**config.mk**
```make
export PLATFORM = ihp-sg13g2
export DESIGN_NAME = mem_access_unit
export DESIGN_NICKNAME = d
export VERILOG_FILES = /design/src/rtl/mem_access_unit.sv
export SDC_FILE = /design/constraint.sdc
export NUM_CORES = 1
export LEC_CHECK = 0
export ABC_AREA = 1
export BUFFER_PORTS_ARGS = -buffer_cell sg13g2_buf_2
export CELL_PAD_IN_SITES_DETAIL_PLACEMENT = 2
export CELL_PAD_IN_SITES_GLOBAL_PLACEMENT = 2
export CORE_UTILIZATION = 30
export DETAILED_ROUTE_END_ITERATION = 8
export PLACE_DENSITY_LB_ADDON = 0.1
export SLEW_MARGIN = 20
export SYNTH_ARGS = -nofsm -noshare
export SYNTH_HDL_FRONTEND = slang
export SYNTH_SLANG_ARGS = --single-unit
export TNS_END_PERCENT = 10
```
**constraint.sdc**
```tcl
create_clock -name clk -period 3.24 [get_ports clk]
set_input_delay 0.486 -clock clk [delete_from_list [all_inputs] [get_ports clk]]
set_output_delay 0.486 -clock clk [all_outputs]
set_load 0.01 [all_outputs]
```
**src/rtl/mem_access_unit.sv**
```systemverilog
// -----------------------------------------------------------------------------
// mem_access_unit
//   Runs one load or store against a word-wide data memory bus that uses a
//   req/gnt/rvalid handshake. Stores get byte enables and lane-replicated data.
//   Loads get lane selection plus sign or zero extension. The core stalls while
//   busy is high and takes rdata, err and misalign when done pulses.
//
// Ports
//   clk, rst           clock, asynchronous active-high reset
//   req                start an op (only looked at while idle)
//   memwr              1 = store, 0 = load
//   memop[2:0]         000 b, 001 h, 010 w, 100 bu, 101 hu
//   addr[31:0]         byte address
//   wdata[31:0]        store data
//   busy               high whenever an op is in flight
//   done               one-cycle completion pulse
//   rdata[31:0]        load result, held until the next done
//   misalign, err      completion status, only valid with done
//   mem_req/we/addr/be/wdata   bus request side, stable until mem_gnt
//   mem_gnt            bus accepts the request this cycle
//   mem_rvalid/rdata   read data return
//
// Parameter
//   TIMEOUT            max cycles spent in REQ+RWAIT before aborting (>=2)
// -----------------------------------------------------------------------------
module mem_access_unit #(
  parameter int TIMEOUT = 255
) (
  input  logic        clk,
  input  logic        rst,
  input  logic        req,
  input  logic        memwr,
  input  logic [2:0]  memop,
  input  logic [31:0] addr,
  input  logic [31:0] wdata,
  output logic        busy,
  output logic        done,
  output logic [31:0] rdata,
  output logic        misalign,
  output logic        err,
  output logic        mem_req,
  output logic        mem_we,
  output logic [31:0] mem_addr,
  output logic [3:0]  mem_be,
  output logic [31:0] mem_wdata,
  input  logic        mem_gnt,
  input  logic        mem_rvalid,
  input  logic [31:0] mem_rdata
);

  localparam int CW = $clog2(TIMEOUT + 1);
  localparam logic [CW-1:0] CNT_LAST = CW'(TIMEOUT - 1);

  localparam logic [1:0] S_IDLE  = 2'd0;
  localparam logic [1:0] S_REQ   = 2'd1;
  localparam logic [1:0] S_RWAIT = 2'd2;
  localparam logic [1:0] S_DONE  = 2'd3;

  logic [1:0]    state_q, state_d;
  logic [CW-1:0] cnt_q, cnt_d;
  logic          wr_q, wr_d;
  logic [2:0]    op_q, op_d;
  logic [1:0]    off_q, off_d;
  logic          eflag_q, eflag_d;
  logic          mflag_q, mflag_d;
  logic [31:0]   res_q, res_d;

  logic          busy_q, busy_d;
  logic          done_q, done_d;
  logic [31:0]   rdata_q, rdata_d;
  logic          misalign_q, misalign_d;
  logic          err_q, err_d;
  logic          mem_req_q, mem_req_d;
  logic          mem_we_q, mem_we_d;
  logic [31:0]   mem_addr_q, mem_addr_d;
  logic [3:0]    mem_be_q, mem_be_d;
  logic [31:0]   mem_wdata_q, mem_wdata_d;

  // Picks the addressed byte/half out of the returned word and extends it.
  function automatic logic [31:0] ld_extract(input logic [2:0] op,
                                             input logic [1:0] off,
                                             input logic [31:0] w);
    logic [7:0]  b;
    logic [15:0] h;
    logic [31:0] r;
    b = w[{off, 3'b000} +: 8];
    h = off[1] ? w[31:16] : w[15:0];
    case (op)
      3'b000:  r = {{24{b[7]}}, b};
      3'b001:  r = {{16{h[15]}}, h};
      3'b100:  r = {24'd0, b};
      3'b101:  r = {16'd0, h};
      default: r = w;
    endcase
    return r;
  endfunction

  logic illegal, misal;
  logic [3:0]  st_be;
  logic [31:0] st_data;

  always_comb begin
    // Stores with the unsigned bit set have no meaning, same as 011/11x.
    illegal = (memop == 3'b011) || (memop == 3'b110) || (memop == 3'b111) ||
              (memwr && memop[2]);
    misal   = ((memop[1:0] == 2'b01) && addr[0]) ||
              ((memop[1:0] == 2'b10) && (addr[1:0] != 2'b00));
    case (memop[1:0])
      2'b00: begin
        st_be   = 4'b0001 << addr[1:0];
        st_data = {4{wdata[7:0]}};
      end
      2'b01: begin
        st_be   = addr[1] ? 4'b1100 : 4'b0011;
        st_data = {2{wdata[15:0]}};
      end
      default: begin
        st_be   = 4'b1111;
        st_data = wdata;
      end
    endcase
  end

  always_comb begin
    state_d     = state_q;
    cnt_d       = cnt_q;
    wr_d        = wr_q;
    op_d        = op_q;
    off_d       = off_q;
    eflag_d     = eflag_q;
    mflag_d     = mflag_q;
    res_d       = res_q;
    mem_we_d    = mem_we_q;
    mem_addr_d  = mem_addr_q;
    mem_be_d    = mem_be_q;
    mem_wdata_d = mem_wdata_q;

    case (state_q)
      S_IDLE: begin
        if (req) begin
          wr_d    = memwr;
          op_d    = memop;
          off_d   = addr[1:0];
          cnt_d   = '0;
          res_d   = '0;
          eflag_d = 1'b0;
          mflag_d = 1'b0;
          if (illegal) begin
            eflag_d = 1'b1;
            state_d = S_DONE;
          end else if (misal) begin
            mflag_d = 1'b1;
            state_d = S_DONE;
          end else begin
            state_d     = S_REQ;
            mem_we_d    = memwr;
            mem_addr_d  = {addr[31:2], 2'b00};
            mem_be_d    = memwr ? st_be : 4'b1111;
            mem_wdata_d = memwr ? st_data : 32'd0;
          end
        end
      end
      S_REQ: begin
        // A grant in the last allowed cycle still wins over the timeout.
        if (mem_gnt) begin
          state_d = wr_q ? S_DONE : S_RWAIT;
          cnt_d   = cnt_q + 1'b1;
        end else if (cnt_q >= CNT_LAST) begin
          eflag_d = 1'b1;
          state_d = S_DONE;
        end else begin
          cnt_d = cnt_q + 1'b1;
        end
      end
      S_RWAIT: begin
        if (mem_rvalid) begin
          res_d   = ld_extract(op_q, off_q, mem_rdata);
          state_d = S_DONE;
        end else if (cnt_q >= CNT_LAST) begin
          eflag_d = 1'b1;
          state_d = S_DONE;
        end else begin
          cnt_d = cnt_q + 1'b1;
        end
      end
      default: state_d = S_IDLE;
    endcase

    // Outputs are flopped; done lands one cycle after DONE, which is what
    // gives the 2/3/4-cycle error/store/load latencies.
    busy_d     = (state_d != S_IDLE);
    mem_req_d  = (state_d == S_REQ);
    done_d     = (state_q == S_DONE);
    err_d      = done_d && eflag_q;
    misalign_d = done_d && mflag_q;
    rdata_d    = done_d ? res_q : rdata_q;
  end

  always_ff @(posedge clk or posedge rst) begin
    if (rst) begin
      state_q     <= S_IDLE;
      cnt_q       <= '0;
      wr_q        <= 1'b0;
      op_q        <= 3'd0;
      off_q       <= 2'd0;
      eflag_q     <= 1'b0;
      mflag_q     <= 1'b0;
      res_q       <= '0;
      busy_q      <= 1'b0;
      done_q      <= 1'b0;
      rdata_q     <= '0;
      misalign_q  <= 1'b0;
      err_q       <= 1'b0;
      mem_req_q   <= 1'b0;
      mem_we_q    <= 1'b0;
      mem_addr_q  <= '0;
      mem_be_q    <= '0;
      mem_wdata_q <= '0;
    end else begin
      state_q     <= state_d;
      cnt_q       <= cnt_d;
      wr_q        <= wr_d;
      op_q        <= op_d;
      off_q       <= off_d;
      eflag_q     <= eflag_d;
      mflag_q     <= mflag_d;
      res_q       <= res_d;
      busy_q      <= busy_d;
      done_q      <= done_d;
      rdata_q     <= rdata_d;
      misalign_q  <= misalign_d;
      err_q       <= err_d;
      mem_req_q   <= mem_req_d;
      mem_we_q    <= mem_we_d;
      mem_addr_q  <= mem_addr_d;
      mem_be_q    <= mem_be_d;
      mem_wdata_q <= mem_wdata_d;
    end
  end

  assign busy      = busy_q;
  assign done      = done_q;
  assign rdata     = rdata_q;
  assign misalign  = misalign_q;
  assign err       = err_q;
  assign mem_req   = mem_req_q;
  assign mem_we    = mem_we_q;
  assign mem_addr  = mem_addr_q;
  assign mem_be    = mem_be_q;
  assign mem_wdata = mem_wdata_q;

endmodule

```
==> results.txt, run 1 <==
----------------------------------------------------
[Logic synthesis]
  Combinational family with the most area after synthesis ... simple AND/OR/NAND/NOR gates
  Top post-synthesis cells by count ... nand2_1 (291), dfrbpq_1 (154), o21ai_1 (119)
  Distinct cell type count of the synthesized netlist ... 25
  Biggest area contributors in the synthesized netlist ... dfrbpq_1 (56%), nand2_1 (16%), o21ai_1 (8.0%)
  Simple-gate portion of the synthesized area ... 22.59%
  Register area share after synthesis ... 56.01%
  Syn. warnings ... 1
  Mean Syn Cell Area ... 15.68 µm²
  Mux contribution to synthesized area ... 2.829%
  Flip-flop and latch count after synthesis ... 154
  Number of standard cells after synthesis ... 859
  Post-synth top area share ... 56.01%
  Xor/xnor cell area share of the yosys netlist ... 0%
  Top flip-flop cell by instance count after synthesis ... dfrbpq_1
  Library cell occupying the most area in the post-synthesis netlist ... dfrbpq_1
  Most frequent cell after synthesis ... nand2_1
  Compound-gate portion of the synthesized area ... 10.87%
  Netlist Area Pre-Place ... 13,470 µm²

[Floorplan]
  Top-level port count ... 211
  Row Count ... 55
  Y dimension of the die ... 246.9 µm
  Placeable core area ... 43,910 µm²
  Tap Cells ... 0
  DIE AREA ... 60,960 µm²
  Starting density of the core ... 30.68%
  Width of the die ... 246.9 µm

[Hold path]
  Path category of the worst min-delay check ... flip-flop to flip-flop

[Clocking]
  Count of hold-fix buffers inserted at cts ... 0
  CTS max path bufs ... 3
  Clock tree from TritonCTS ... built
  Clock input transition at the sequential cells of the worst setup and hold paths ... 30 ps
  Post-CTS Repair Setup Buffers ... 0
  TritonCTS Sinks ... 154
  Htree depth ... 5
  Worst-skew pair later-pin latency ... 370 ps
  Cts bufs inserted ... 49
  Count of cells resized by post-cts repair ... 0
  Clock root buffer ... buf_8

[STA]
  Transition time at the pin with the least slew margin ... 430.0 ps
  Highest attainable clock frequency ... 611.7 MHz
  Final total negative setup slack ... 0 ps
  Post-layout minimum cycle time ... 1635 ps
  Number of hold violations in the final report ... 0
  Setup repair after global routing missed its margin ... false
  Final setup viols ... 0
  Total count of max-transition violations in the final report ... 0
  Remaining max-slew budget at the tightest pin ... 82.85%
  Maximum clock skew at final layout ... 10.29 ps
  Final Cycle Share ... 50.46%
  Pins over their fanout limit ... 1

[Power]
  Cell Int Power ... 6101 µW
  Clock Power Share ... 26.1%
  Total net switching power ... 2152 µW
  Total power density per cell area ... 485.1 nW/µm²
  Maximum vdd ir drop ... 0.007328 V
  LEAKAGE ... 1.739 µW
  Share of total power in sequential cells ... 49.4%
  Gate power share ... 24.5%
  Net Sw Frac ... 26.07%

[GRT]
  Number of antenna violations at the first check in global routing ... 0
  First-pass GRT wire length ... 54,100 µm
  Global routing usage on Metal3 ... 12.75%
  Overall fraction of global-route tracks in use ... 7.788%
  Global routing usage on Metal2 ... 19.02%
  Busiest metal layer after global routing ... Metal2
  Vias in the first global route ... 7,528
  Global-route track usage on Metal4 ... 0%
  Maximum number of pins on one net before global-route repair ... 17
  Total overflow reported by the global router ... 0

[Layout]
  Number of antenna diodes ... 0
  Final net count ... 1,266
  Area grow syn2layout ... 26.32%
  Core Util, Final ... 38.75%
  Filler cell count in the final layout ... 3,047
  Share of layout cells above drive strength 1 ... 23.61%

[Drt]
  Drt via density ... 5.494
  Final wirelength ... 35,710 µm
  Detailed router's first-iteration violation count ... 262
  # DRC ... 0
  Final routed wire length divided by cell count ... 30.66 µm
  Post-route ant nets ... 0
  Total number of vias ... 6,401
  TritonRoute pass-1 iters ... 4

[Critical path]
  Crit path capture type ... flip-flop
  Crit path required time ... 3480 ps
  Classification of the worst setup path ... input pin to flip-flop
  Critical Path Start Type ... input pin
  Max Fanout on Critical Path ... 8
  Data arrival time at the worst-slack endpoint ... 1880 ps

[Run]
  Number of max-cap violations ... 0

[Placement]
  RD Place Congestion ... 0.5716
  Input/output buffers ... 208
  Placed wire-length estimate ... 28,950 µm

[Run status]
  Failing checks ... max-fanout violations
  Outcome ... finished, violations left

----------------------------------------------------
layout make-up:
type | instances | area (µm²) | share of cell area (%)
Clock inverter | 6 | 32.66 | 0.1919
Inverter | 88 | 489.9 | 2.879
Timing Repair Buffer | 298 | 2542 | 14.94
Clock buffer | 49 | 1504 | 8.840
Tie cell | 2 | 14.52 | 0.08531
Multi-Input combinational cell | 568 | 4888 | 28.73
Sequential cell | 154 | 7544 | 44.34
sequential cells by signal, summed over array words and instances, names as in the netlist, 2 cells and up:
name	flops
state_q	2
op_q	3
rdata	32
cnt_q	8
off_q	2
mem_wdata	32
mem_be	4
res_q	32
mem_addr	30
power by group through the flow:
| stage | registers, µW | logic, µW | clock network, µW |
|---|---|---|---|
| 3_3_place_gp | 4100 | 2050 | 0 |
| 6_report | 4080 | 2030 | 2150 |
| 2_1_floorplan | 4140 | 1100 | 0 |
| 4_1_cts | 4100 | 2090 | 2190 |
| 5_1_grt | 4160 | 2310 | 2270 |
| 3_5_place_dp | 4100 | 2090 | 0 |
worst max-delay path: stages:
cell and delay (ps):
buf_2 100, inv_1 100, a21oi_1 110, nor2b_1 140, nand3_1 150, buf_1 160
buf_1 140, buf_1 120, buf_1 130, buf_1 140, o21ai_1 100
routing by layer:
metal	up-vias	wire, µm
Metal5	-	0
Metal2	2904	19110
Metal3	28	16500
Metal4	0	107
Metal1	3469	-
path summary, 6_finish.rpt:
check / from / to / slack (ps) / depth (start not counted)
worst max-delay path: memwr / mem_addr[11] / 1610 / 11
worst min-delay path: cnt_q[5] / cnt_q[5] / 280 / 2
worst max register to register: state_q[1] / res_q[31] / 1650 / 9
worst min register to register: cnt_q[5] / cnt_q[5] / 280 / 2
max in group asynchronous: rst / mem_wdata[28] / 2070 / 5
min in group asynchronous: rst / state_q[0] / 360 / 2
cells in the final DEF, fill, tap and decap left out, types with 9 or more instances in the layout:
| cell type | synthesis | routed |
|---|---|---|
| nand2b_1 | 16 | 16 |
| a21o_1 | 9 | 9 |
| buf_2 | 11 | 209 |
| mux2_1 | 21 | 21 |
| dfrbpq_1 | 154 | 154 |
| buf_8 | 8 | 33 |
| a22oi_1 | 14 | 14 |
| inv_1 | 85 | 90 |
| nor2_1 | 12 | 12 |
| buf_16 | 0 | 16 |
| a21oi_1 | 13 | 13 |
| nand2_1 | 291 | 291 |
| buf_1 | 23 | 89 |
| o21ai_1 | 119 | 119 |
| nand3_1 | 46 | 46 |
logic make-up after synthesis:
family,after synthesis
multiplexers,21
flip-flops,154
other,1
AO/OA/AOI/OAI,155
buffers and inverters,136
AND/OR/NAND/NOR,392
per-stage QoR:
step | worst slack [ps] | cells | total power, µW | area [µm²] | hold slack, ps
final | 1605 | 1165 | 8254 | 17020 | 278.6
after global routing | 1377 | 1165 | 8737 | 17020 | 251.4
after CTS | 1538 | 1165 | 8376 | 17020 | 261.1
after detailed placement | 1174 | 1110 | 6193 | 15480 | 275.2
after global placement | 1286 | 1110 | 6147 | 15480 | 276.3
after floorplan | 1209 | 860 | 5238 | 13480 | 256.4
No activity file was read; power rests on OpenSTA's default activity.
==> run 2: changes to the inputs <==
ABC_AREA = 0   (was 1)
clock period = 1.62 ns   (was 3.24 ns; I/O delays follow)
==> results.txt, run 2 <==
----------------------------------------------------
[Run status]
  Outcome ... finished, violations left (unchanged)
  Failing checks ... max-fanout violations (unchanged)

[Critical path]
  Worst-path cell chain ... nand2b_2, nor2_2, nand2_2, buf_2, buf_1, mux2_1 (was buf_2, inv_1, a21oi_1, nor2b_1, nand3_1, buf_1, buf_1, buf_1, buf_1, buf_1, o21ai_1)
  Crit path capture type ... flip-flop (unchanged)
  Data arrival time at the worst-slack endpoint ... 1610 ps (was 1880 ps)
  Largest incremental delay on the critical path ... 200 ps (was 160 ps)
  Critical Path Start Type ... flip-flop (was input pin)
  End point of the critical path ... mem_addr[12] (was mem_addr[11])
  Worst reg2reg path startpoint ... state_q[0] (was state_q[1])
  Max Fanout on Critical Path ... 8 (unchanged)
  Length in cells of the worst reg-to-reg path ... 6 (was 9)
  R2R setup slack ... 260 ps (was 1650 ps)
  Cell at the slowest stage of the critical path ... nor2_2 (was buf_1)
  Crit path required time ... 1870 ps (was 3480 ps)
  Launch point of the worst path ... state_q[0] (was memwr)
  Reg2Reg Capture Point ... mem_addr[12] (was res_q[31])
  Classification of the worst setup path ... flip-flop to flip-flop (was input pin to flip-flop)

[Power]
  LEAKAGE ... 1.704 µW (was 1.739 µW)
  Maximum vdd ir drop ... 0.01233 V (was 0.007328 V)
  Total power density per cell area ... 979.0 nW/µm² (was 485.1 nW/µm²)
  Final Power ... 15,960 µW (was 8254 µW)

[Layout]
  Final net count ... 1,048 (was 1,266)
  Most common cell after layout, fill and taps aside ... buf_2 (was nand2_1)
  Core Util, Final ... 38.70% (was 38.75%)
  Area occupied by registers ... 7544 µm² (unchanged)
  Area grow syn2layout ... 27.09% (was 26.32%)
  Number of antenna diodes ... 0 (unchanged)
  Filler cell count in the final layout ... 2,773 (was 3,047)
  Footprint of the multi-input gates ... 4511 µm² (was 4888 µm²)
  Most frequent cells in the layout ... buf_2 (217), dfrbpq_1 (154), nand2_1 (77) (was nand2_1 (291), buf_2 (209), dfrbpq_1 (154))
  Share of layout cells above drive strength 1 ... 29.78% (was 23.61%)

[Placement]
  Input/output buffers ... 208 (unchanged)
  RD Place Congestion ... 0.5469 (was 0.5716)
  Placed wire-length estimate ... 27,490 µm (was 28,950 µm)

[Clocking]
  Cts bufs inserted ... 49 (unchanged)
  Htree depth ... 5 (unchanged)
  Count of cells resized by post-cts repair ... 0 (unchanged)
  CTS max path bufs ... 3 (unchanged)
  TritonCTS Sinks ... 154 (unchanged)
  Post-CTS Repair Setup Buffers ... 0 (unchanged)
  Worst-skew pair later-pin latency ... 370 ps (about the same)
  Clock tree from TritonCTS ... built (unchanged)
  Clock input transition at the sequential cells of the worst setup and hold paths ... 30 ps (about the same)
  Count of hold-fix buffers inserted at cts ... 0 (unchanged)
  Clock root buffer ... buf_8 (unchanged)

[GRT]
  Maximum number of pins on one net before global-route repair ... 17 (unchanged)
  Number of antenna violations at the first check in global routing ... 0 (unchanged)
  Overall fraction of global-route tracks in use ... 7.630% (was 7.788%)
  Vias in the first global route ... 6,584 (was 7,528)
  First-pass GRT wire length ... 50,290 µm (was 54,100 µm)
  Total overflow reported by the global router ... 0 (unchanged)

[Drt]
  Detailed router's first-iteration violation count ... 197 (was 262)
  Drt via density ... 6.033 (was 5.494)
  Final wirelength ... 33,680 µm (was 35,710 µm)
  Total number of vias ... 5,713 (was 6,401)
  Final routed wire length divided by cell count ... 35.57 µm (was 30.66 µm)
  Post-route ant nets ... 0 (unchanged)
  # DRC ... 0 (unchanged)
  TritonRoute pass-1 iters ... 4 (unchanged)

[Run]
  Number of max-cap violations ... 0 (unchanged)

[STA]
  Transition time at the pin with the least slew margin ... 400.7 ps (was 430.0 ps)
  Maximum clock skew at final layout ... 6.056 ps (was 10.29 ps)
  Number of hold violations in the final report ... 0 (unchanged)
  Remaining max-slew budget at the tightest pin ... 84.02% (was 82.85%)
  Final setup viols ... 0 (unchanged)
  Highest attainable clock frequency ... 736.9 MHz
  Final Cycle Share ... 83.77%
  Pins over their fanout limit ... 1 (unchanged)
  Setup repair after global routing missed its margin ... false (unchanged)
  Final total negative setup slack ... 0 ps (unchanged)
  Total count of max-transition violations in the final report ... 0 (unchanged)
  Post-layout minimum cycle time ... 1357 ps

[Logic synthesis]
  Flip-flop and latch count after synthesis ... 154 (unchanged)
  Biggest area contributors in the synthesized netlist ... dfrbpq_1 (59%), mux2_1 (10%), a22oi_1 (5.1%) (was dfrbpq_1 (56%), nand2_1 (16%), o21ai_1 (8.0%))
  Mean Syn Cell Area ... 19.80 µm² (was 15.68 µm²)
  Syn. warnings ... 1 (unchanged)
  Library cell occupying the most area in the post-synthesis netlist ... dfrbpq_1 (unchanged)
  Post-synth top area share ... 58.82% (was 56.01%)
  Distinct cell type count of the synthesized netlist ... 33 (was 25)
  Most frequent cell after synthesis ... dfrbpq_1 (was nand2_1)
  Register area share after synthesis ... 58.82% (was 56.01%)
  Top post-synthesis cells by count ... dfrbpq_1 (154), nand2_1 (77), mux2_1 (73) (was nand2_1 (291), dfrbpq_1 (154), o21ai_1 (119))
  Number of standard cells after synthesis ... 648 (was 859)
  Netlist Area Pre-Place ... 12,830 µm² (was 13,470 µm²)
  Top flip-flop cell by instance count after synthesis ... dfrbpq_1 (unchanged)

[Floorplan]
  Width of the die ... 241.8 µm (was 246.9 µm)
  Starting density of the core ... 30.45% (was 30.68%)
  Tap Cells ... 0 (unchanged)
  Row Count ... 54 (was 55)
  Top-level port count ... 211 (unchanged)
  DIE AREA ... 58,460 µm² (was 60,960 µm²)
  Y dimension of the die ... 241.8 µm (was 246.9 µm)
  Placeable core area ... 42,130 µm² (was 43,910 µm²)

[Hold path]
  Path category of the worst min-delay check ... input pin to flip-flop (was flip-flop to flip-flop)

----------------------------------------------------
-- run 2: power by group --
group	internal (µW)	switching [µW]
Sequential	7360	599
Combinational	1830	1900
Clock	2940	1320
-- run 2: worst min path at each step --
stage	startpoint	cells past startpoint	end	slack, ps
after floorplan	eflag_q	2	err	250
after global placement	mem_wdata[23]	2	mem_wdata[23]	280
after detailed placement	mem_wdata[23]	2	mem_wdata[23]	280
after CTS	mem_rdata[3]	3	res_q[3]	30
after global routing	addr[2]	2	mem_addr[2]	30
final	mem_rdata[3]	3	res_q[3]	60
-- run 2: metal layers --
layer	routed length (µm)	global-route usage (%)
Metal5	0	0
Metal4	55	0
Metal2	17820	18.33
Metal3	15810	12.71
-- run 2: logic make-up after synthesis --
logic type,after synthesis,synth area share [%]
buffers and inverters,77,5.970
XOR/XNOR,1,0.1132
multiplexers,73,10.33
AND/OR/NAND/NOR,170,11.22
other,1,0.05659
flip-flops,154,58.82
AO/OA/AOI/OAI,172,13.49
-- run 2: critical path, delay by kind of cell, from the launching register on --
family | cells | cell delay, ps
multiplexers | 1 | 180
buffers and inverters | 2 | 330
AND/OR/NAND/NOR | 3 | 520
flip-flops | 1 | 190
-- run 2: per-stage QoR --
step                      setup WS (ps)  std cells  hold slack, ps  instance area [µm²]
final                             263.0        947           63.40                16300
after global routing              114.4        947           31.64                16300
after CTS                         217.6        947           34.73                16300
after detailed placement          104.9        892           277.9                14770
after global placement            205.4        892           278.5                14770
after floorplan                   489.8        649           254.4                12840
-- run 2: final cells by class --
class / count / share of cell area [%]
flip-flops and latches: 154 / 46.28
clock inverters: 6 / 0.2003
repair buffers: 294 / 15.64
multi-input cells: 416 / 27.67
tie cells: 2 / 0.08904
clock buffers: 49 / 9.226
inverters: 26 / 0.9015
==> run 3: changes to the inputs <==
clock period = 1.4 ns   (was 1.62 ns; I/O delays follow)
==> results.txt, run 3 (same netlist as run 2, synthesis figures left out) <==
----------------------------------------------------
[Run status]
  Outcome ... finished, violations left (unchanged)
  Failing checks ... max-fanout violations (unchanged)

[Layout]
  Most frequent cells in the layout ... buf_2 (220), dfrbpq_1 (154), nand2_1 (77) (was buf_2 (217), dfrbpq_1 (154), nand2_1 (77))
  Final net count ... 1,055 (was 1,048)
  Share of layout cells above drive strength 1 ... 30.29% (was 29.78%)
  Filler cell count in the final layout ... 2,779 (was 2,773)
  Most common cell after layout, fill and taps aside ... buf_2 (unchanged)
  Area grow syn2layout ... 28.18% (was 27.09%)
  Number of antenna diodes ... 0 (unchanged)

[GRT]
  First-pass GRT wire length ... 51,540 µm (was 50,290 µm)
  Number of antenna violations at the first check in global routing ... 0 (unchanged)
  Overall fraction of global-route tracks in use ... 7.843% (was 7.630%)
  Total overflow reported by the global router ... 0 (unchanged)
  Vias in the first global route ... 6,592 (was 6,584)
  Maximum number of pins on one net before global-route repair ... 17 (unchanged)

[Floorplan]
  Y dimension of the die ... 241.8 µm (unchanged)
  Tap Cells ... 0 (unchanged)
  Placeable core area ... 42,130 µm² (unchanged)
  Top-level port count ... 211 (unchanged)
  Width of the die ... 241.8 µm (unchanged)
  Starting density of the core ... 30.45% (unchanged)
  DIE AREA ... 58,460 µm² (unchanged)
  Row Count ... 54 (unchanged)

[Run]
  Number of max-cap violations ... 0 (unchanged)

[Clocking]
  Cts bufs inserted ... 49 (unchanged)
  CTS max path bufs ... 3 (unchanged)
  Clock root buffer ... buf_8 (unchanged)
  TritonCTS Sinks ... 154 (unchanged)
  Clock input transition at the sequential cells of the worst setup and hold paths ... 30 ps (about the same)
  Worst-skew pair later-pin latency ... 370 ps (about the same)
  Clock tree from TritonCTS ... built (unchanged)
  Htree depth ... 5 (unchanged)
  Post-CTS Repair Setup Buffers ... 0 (unchanged)

[STA]
  Total count of max-transition violations in the final report ... 0 (unchanged)
  Setup repair after global routing missed its margin ... false (unchanged)
  Number of hold violations in the final report ... 0 (unchanged)
  Final setup viols ... 0 (unchanged)
  Pins over their fanout limit ... 1 (unchanged)
  Remaining max-slew budget at the tightest pin ... 89.61% (was 84.02%)
  Highest attainable clock frequency ... 775.0 MHz (was 736.9 MHz)
  Final total negative setup slack ... 0 ps (unchanged)
  Post-layout minimum cycle time ... 1290 ps (was 1357 ps)
  Maximum clock skew at final layout ... 5.635 ps (was 6.056 ps)
  Final Cycle Share ... 92.17% (was 83.77%)
  Transition time at the pin with the least slew margin ... 260.6 ps (was 400.7 ps)
  Post-route setup slack ... 109.6 ps (was 263.0 ps)

[Critical path]
  Critical Path Start Type ... flip-flop (unchanged)
  Crit path capture type ... flip-flop (unchanged)
  Classification of the worst setup path ... flip-flop to flip-flop (unchanged)
  Crit path top cell by count ... buf_1
  Worst reg2reg path startpoint ... state_q[0] (unchanged)
  Cell at the slowest stage of the critical path ... dfrbpq_1 (was nor2_2)
  Max Fanout on Critical Path ... 8 (unchanged)
  Total buffers and inverters traversed by the critical path ... 3 (was 2)
  Data arrival time at the worst-slack endpoint ... 1520 ps (was 1610 ps)
  Launch point of the worst path ... state_q[0] (unchanged)
  Worst-path cell chain ... nand2b_2, nor2_2, buf_1, nand3_1, buf_4, buf_1, o21ai_1 (was nand2b_2, nor2_2, nand2_2, buf_2, buf_1, mux2_1)
  Largest incremental delay on the critical path ... 230 ps (was 200 ps)
  Crit path required time ... 1630 ps (was 1870 ps)
  Crit-path leading delay family ... simple AND/OR/NAND/NOR gates (unchanged)

[Hold path]
  Path category of the worst min-delay check ... input pin to flip-flop (unchanged)
  Hold path start ... mem_rdata[3] (unchanged)

[Power]
  Total power density per cell area ... 1132 nW/µm² (was 979.0 nW/µm²)
  Maximum vdd ir drop ... 0.01255 V (was 0.01233 V)
  LEAKAGE ... 1.694 µW (was 1.704 µW)

[Drt]
  Drt via density ... 6.053 (was 6.033)
  # DRC ... 0 (unchanged)
  Detailed router's first-iteration violation count ... 204 (was 197)
  Final wirelength ... 34,960 µm (was 33,680 µm)
  TritonRoute pass-1 iters ... 4 (unchanged)
  Total number of vias ... 5,775 (was 5,713)
  Final routed wire length divided by cell count ... 36.65 µm (was 35.57 µm)
  Post-route ant nets ... 0 (unchanged)

[Placement]
  Input/output buffers ... 208 (unchanged)
  Placed wire-length estimate ... 28,140 µm (was 27,490 µm)
  RD Place Congestion ... 0.5555 (was 0.5469)
  Worst slack, placed ... 78.24 ps (was 104.9 ps)

----------------------------------------------------
run 3: cell types whose count changed in the layout (fill, tap and decap cells not counted):
cell and delta:
dlygate4sd3_1 +4, buf_2 +3, buf_4 +2, buf_8 +2
buf_1 -4
run 3: final cells by class:
class                   count  area, µm²  area share [%]
flip-flops and latches    154       7544           45.88
clock inverters             6      32.66          0.1986
clock buffers              49       1504           9.148
multi-input cells         416       4511           27.43
tie cells                   2      14.52         0.08828
repair buffers            301       2689           16.35
inverters                  26      147.0          0.8938
run 3: path summary, 6_finish.rpt:
path	slack, ps	depth (start not counted)	to
worst min register to register	290	2	mem_wdata[23]
max in group asynchronous	770	5	mem_wdata[25]
worst min-delay path	30	3	res_q[3]
worst max register to register	110	7	mem_wdata[25]
worst max-delay path	110	7	mem_wdata[25]
min in group asynchronous	110	2	rdata[11]
run 3: repair_timing:
item,4_1_cts,5_1_grt
resized for setup,0,0
endpoints found under the hold margin,0,4
hold buffers,0,4
run 3: stage by stage:
step | util [%] | total power [µW] | instances | hold WS (ps) | area (µm²)
6_report | 39.03 | 18610 | 954 | 30.21 | 16440
5_1_grt | 39.03 | 19520 | 954 | 1.228 | 16440
4_1_cts | 38.87 | 18820 | 950 | 4.370 | 16380
3_5_place_dp | 35.22 | 13790 | 895 | 285.5 | 14840
3_3_place_gp | 35.22 | 13590 | 895 | 275.3 | 14840
2_1_floorplan | - | 11770 | 649 | 254.4 | 12840
run 3: layer usage:
layer   GRT usage (%)  part of all wire [%]  vias to the layer above  wire length [µm]
Metal5              0                     0                        -                 0
Metal4              0                  0.57                        0               198
Metal3          13.01                    46                       29             16160
Metal2          18.92                    53                     2752             18600
Metal1              -                     -                     2994                 -
run 3: power breakdown:
| group | internal, µW | switching [µW] |
|---|---|---|
| Clock | 3400 | 1550 |
| Sequential | 8520 | 725 |
| Combinational | 2150 | 2260 |
| Total | 14100 | 4540 |
run 3: worst min-delay path: stages:
cell	delay [ps]
buf_2	60
inv_1	40
a221oi_1	60
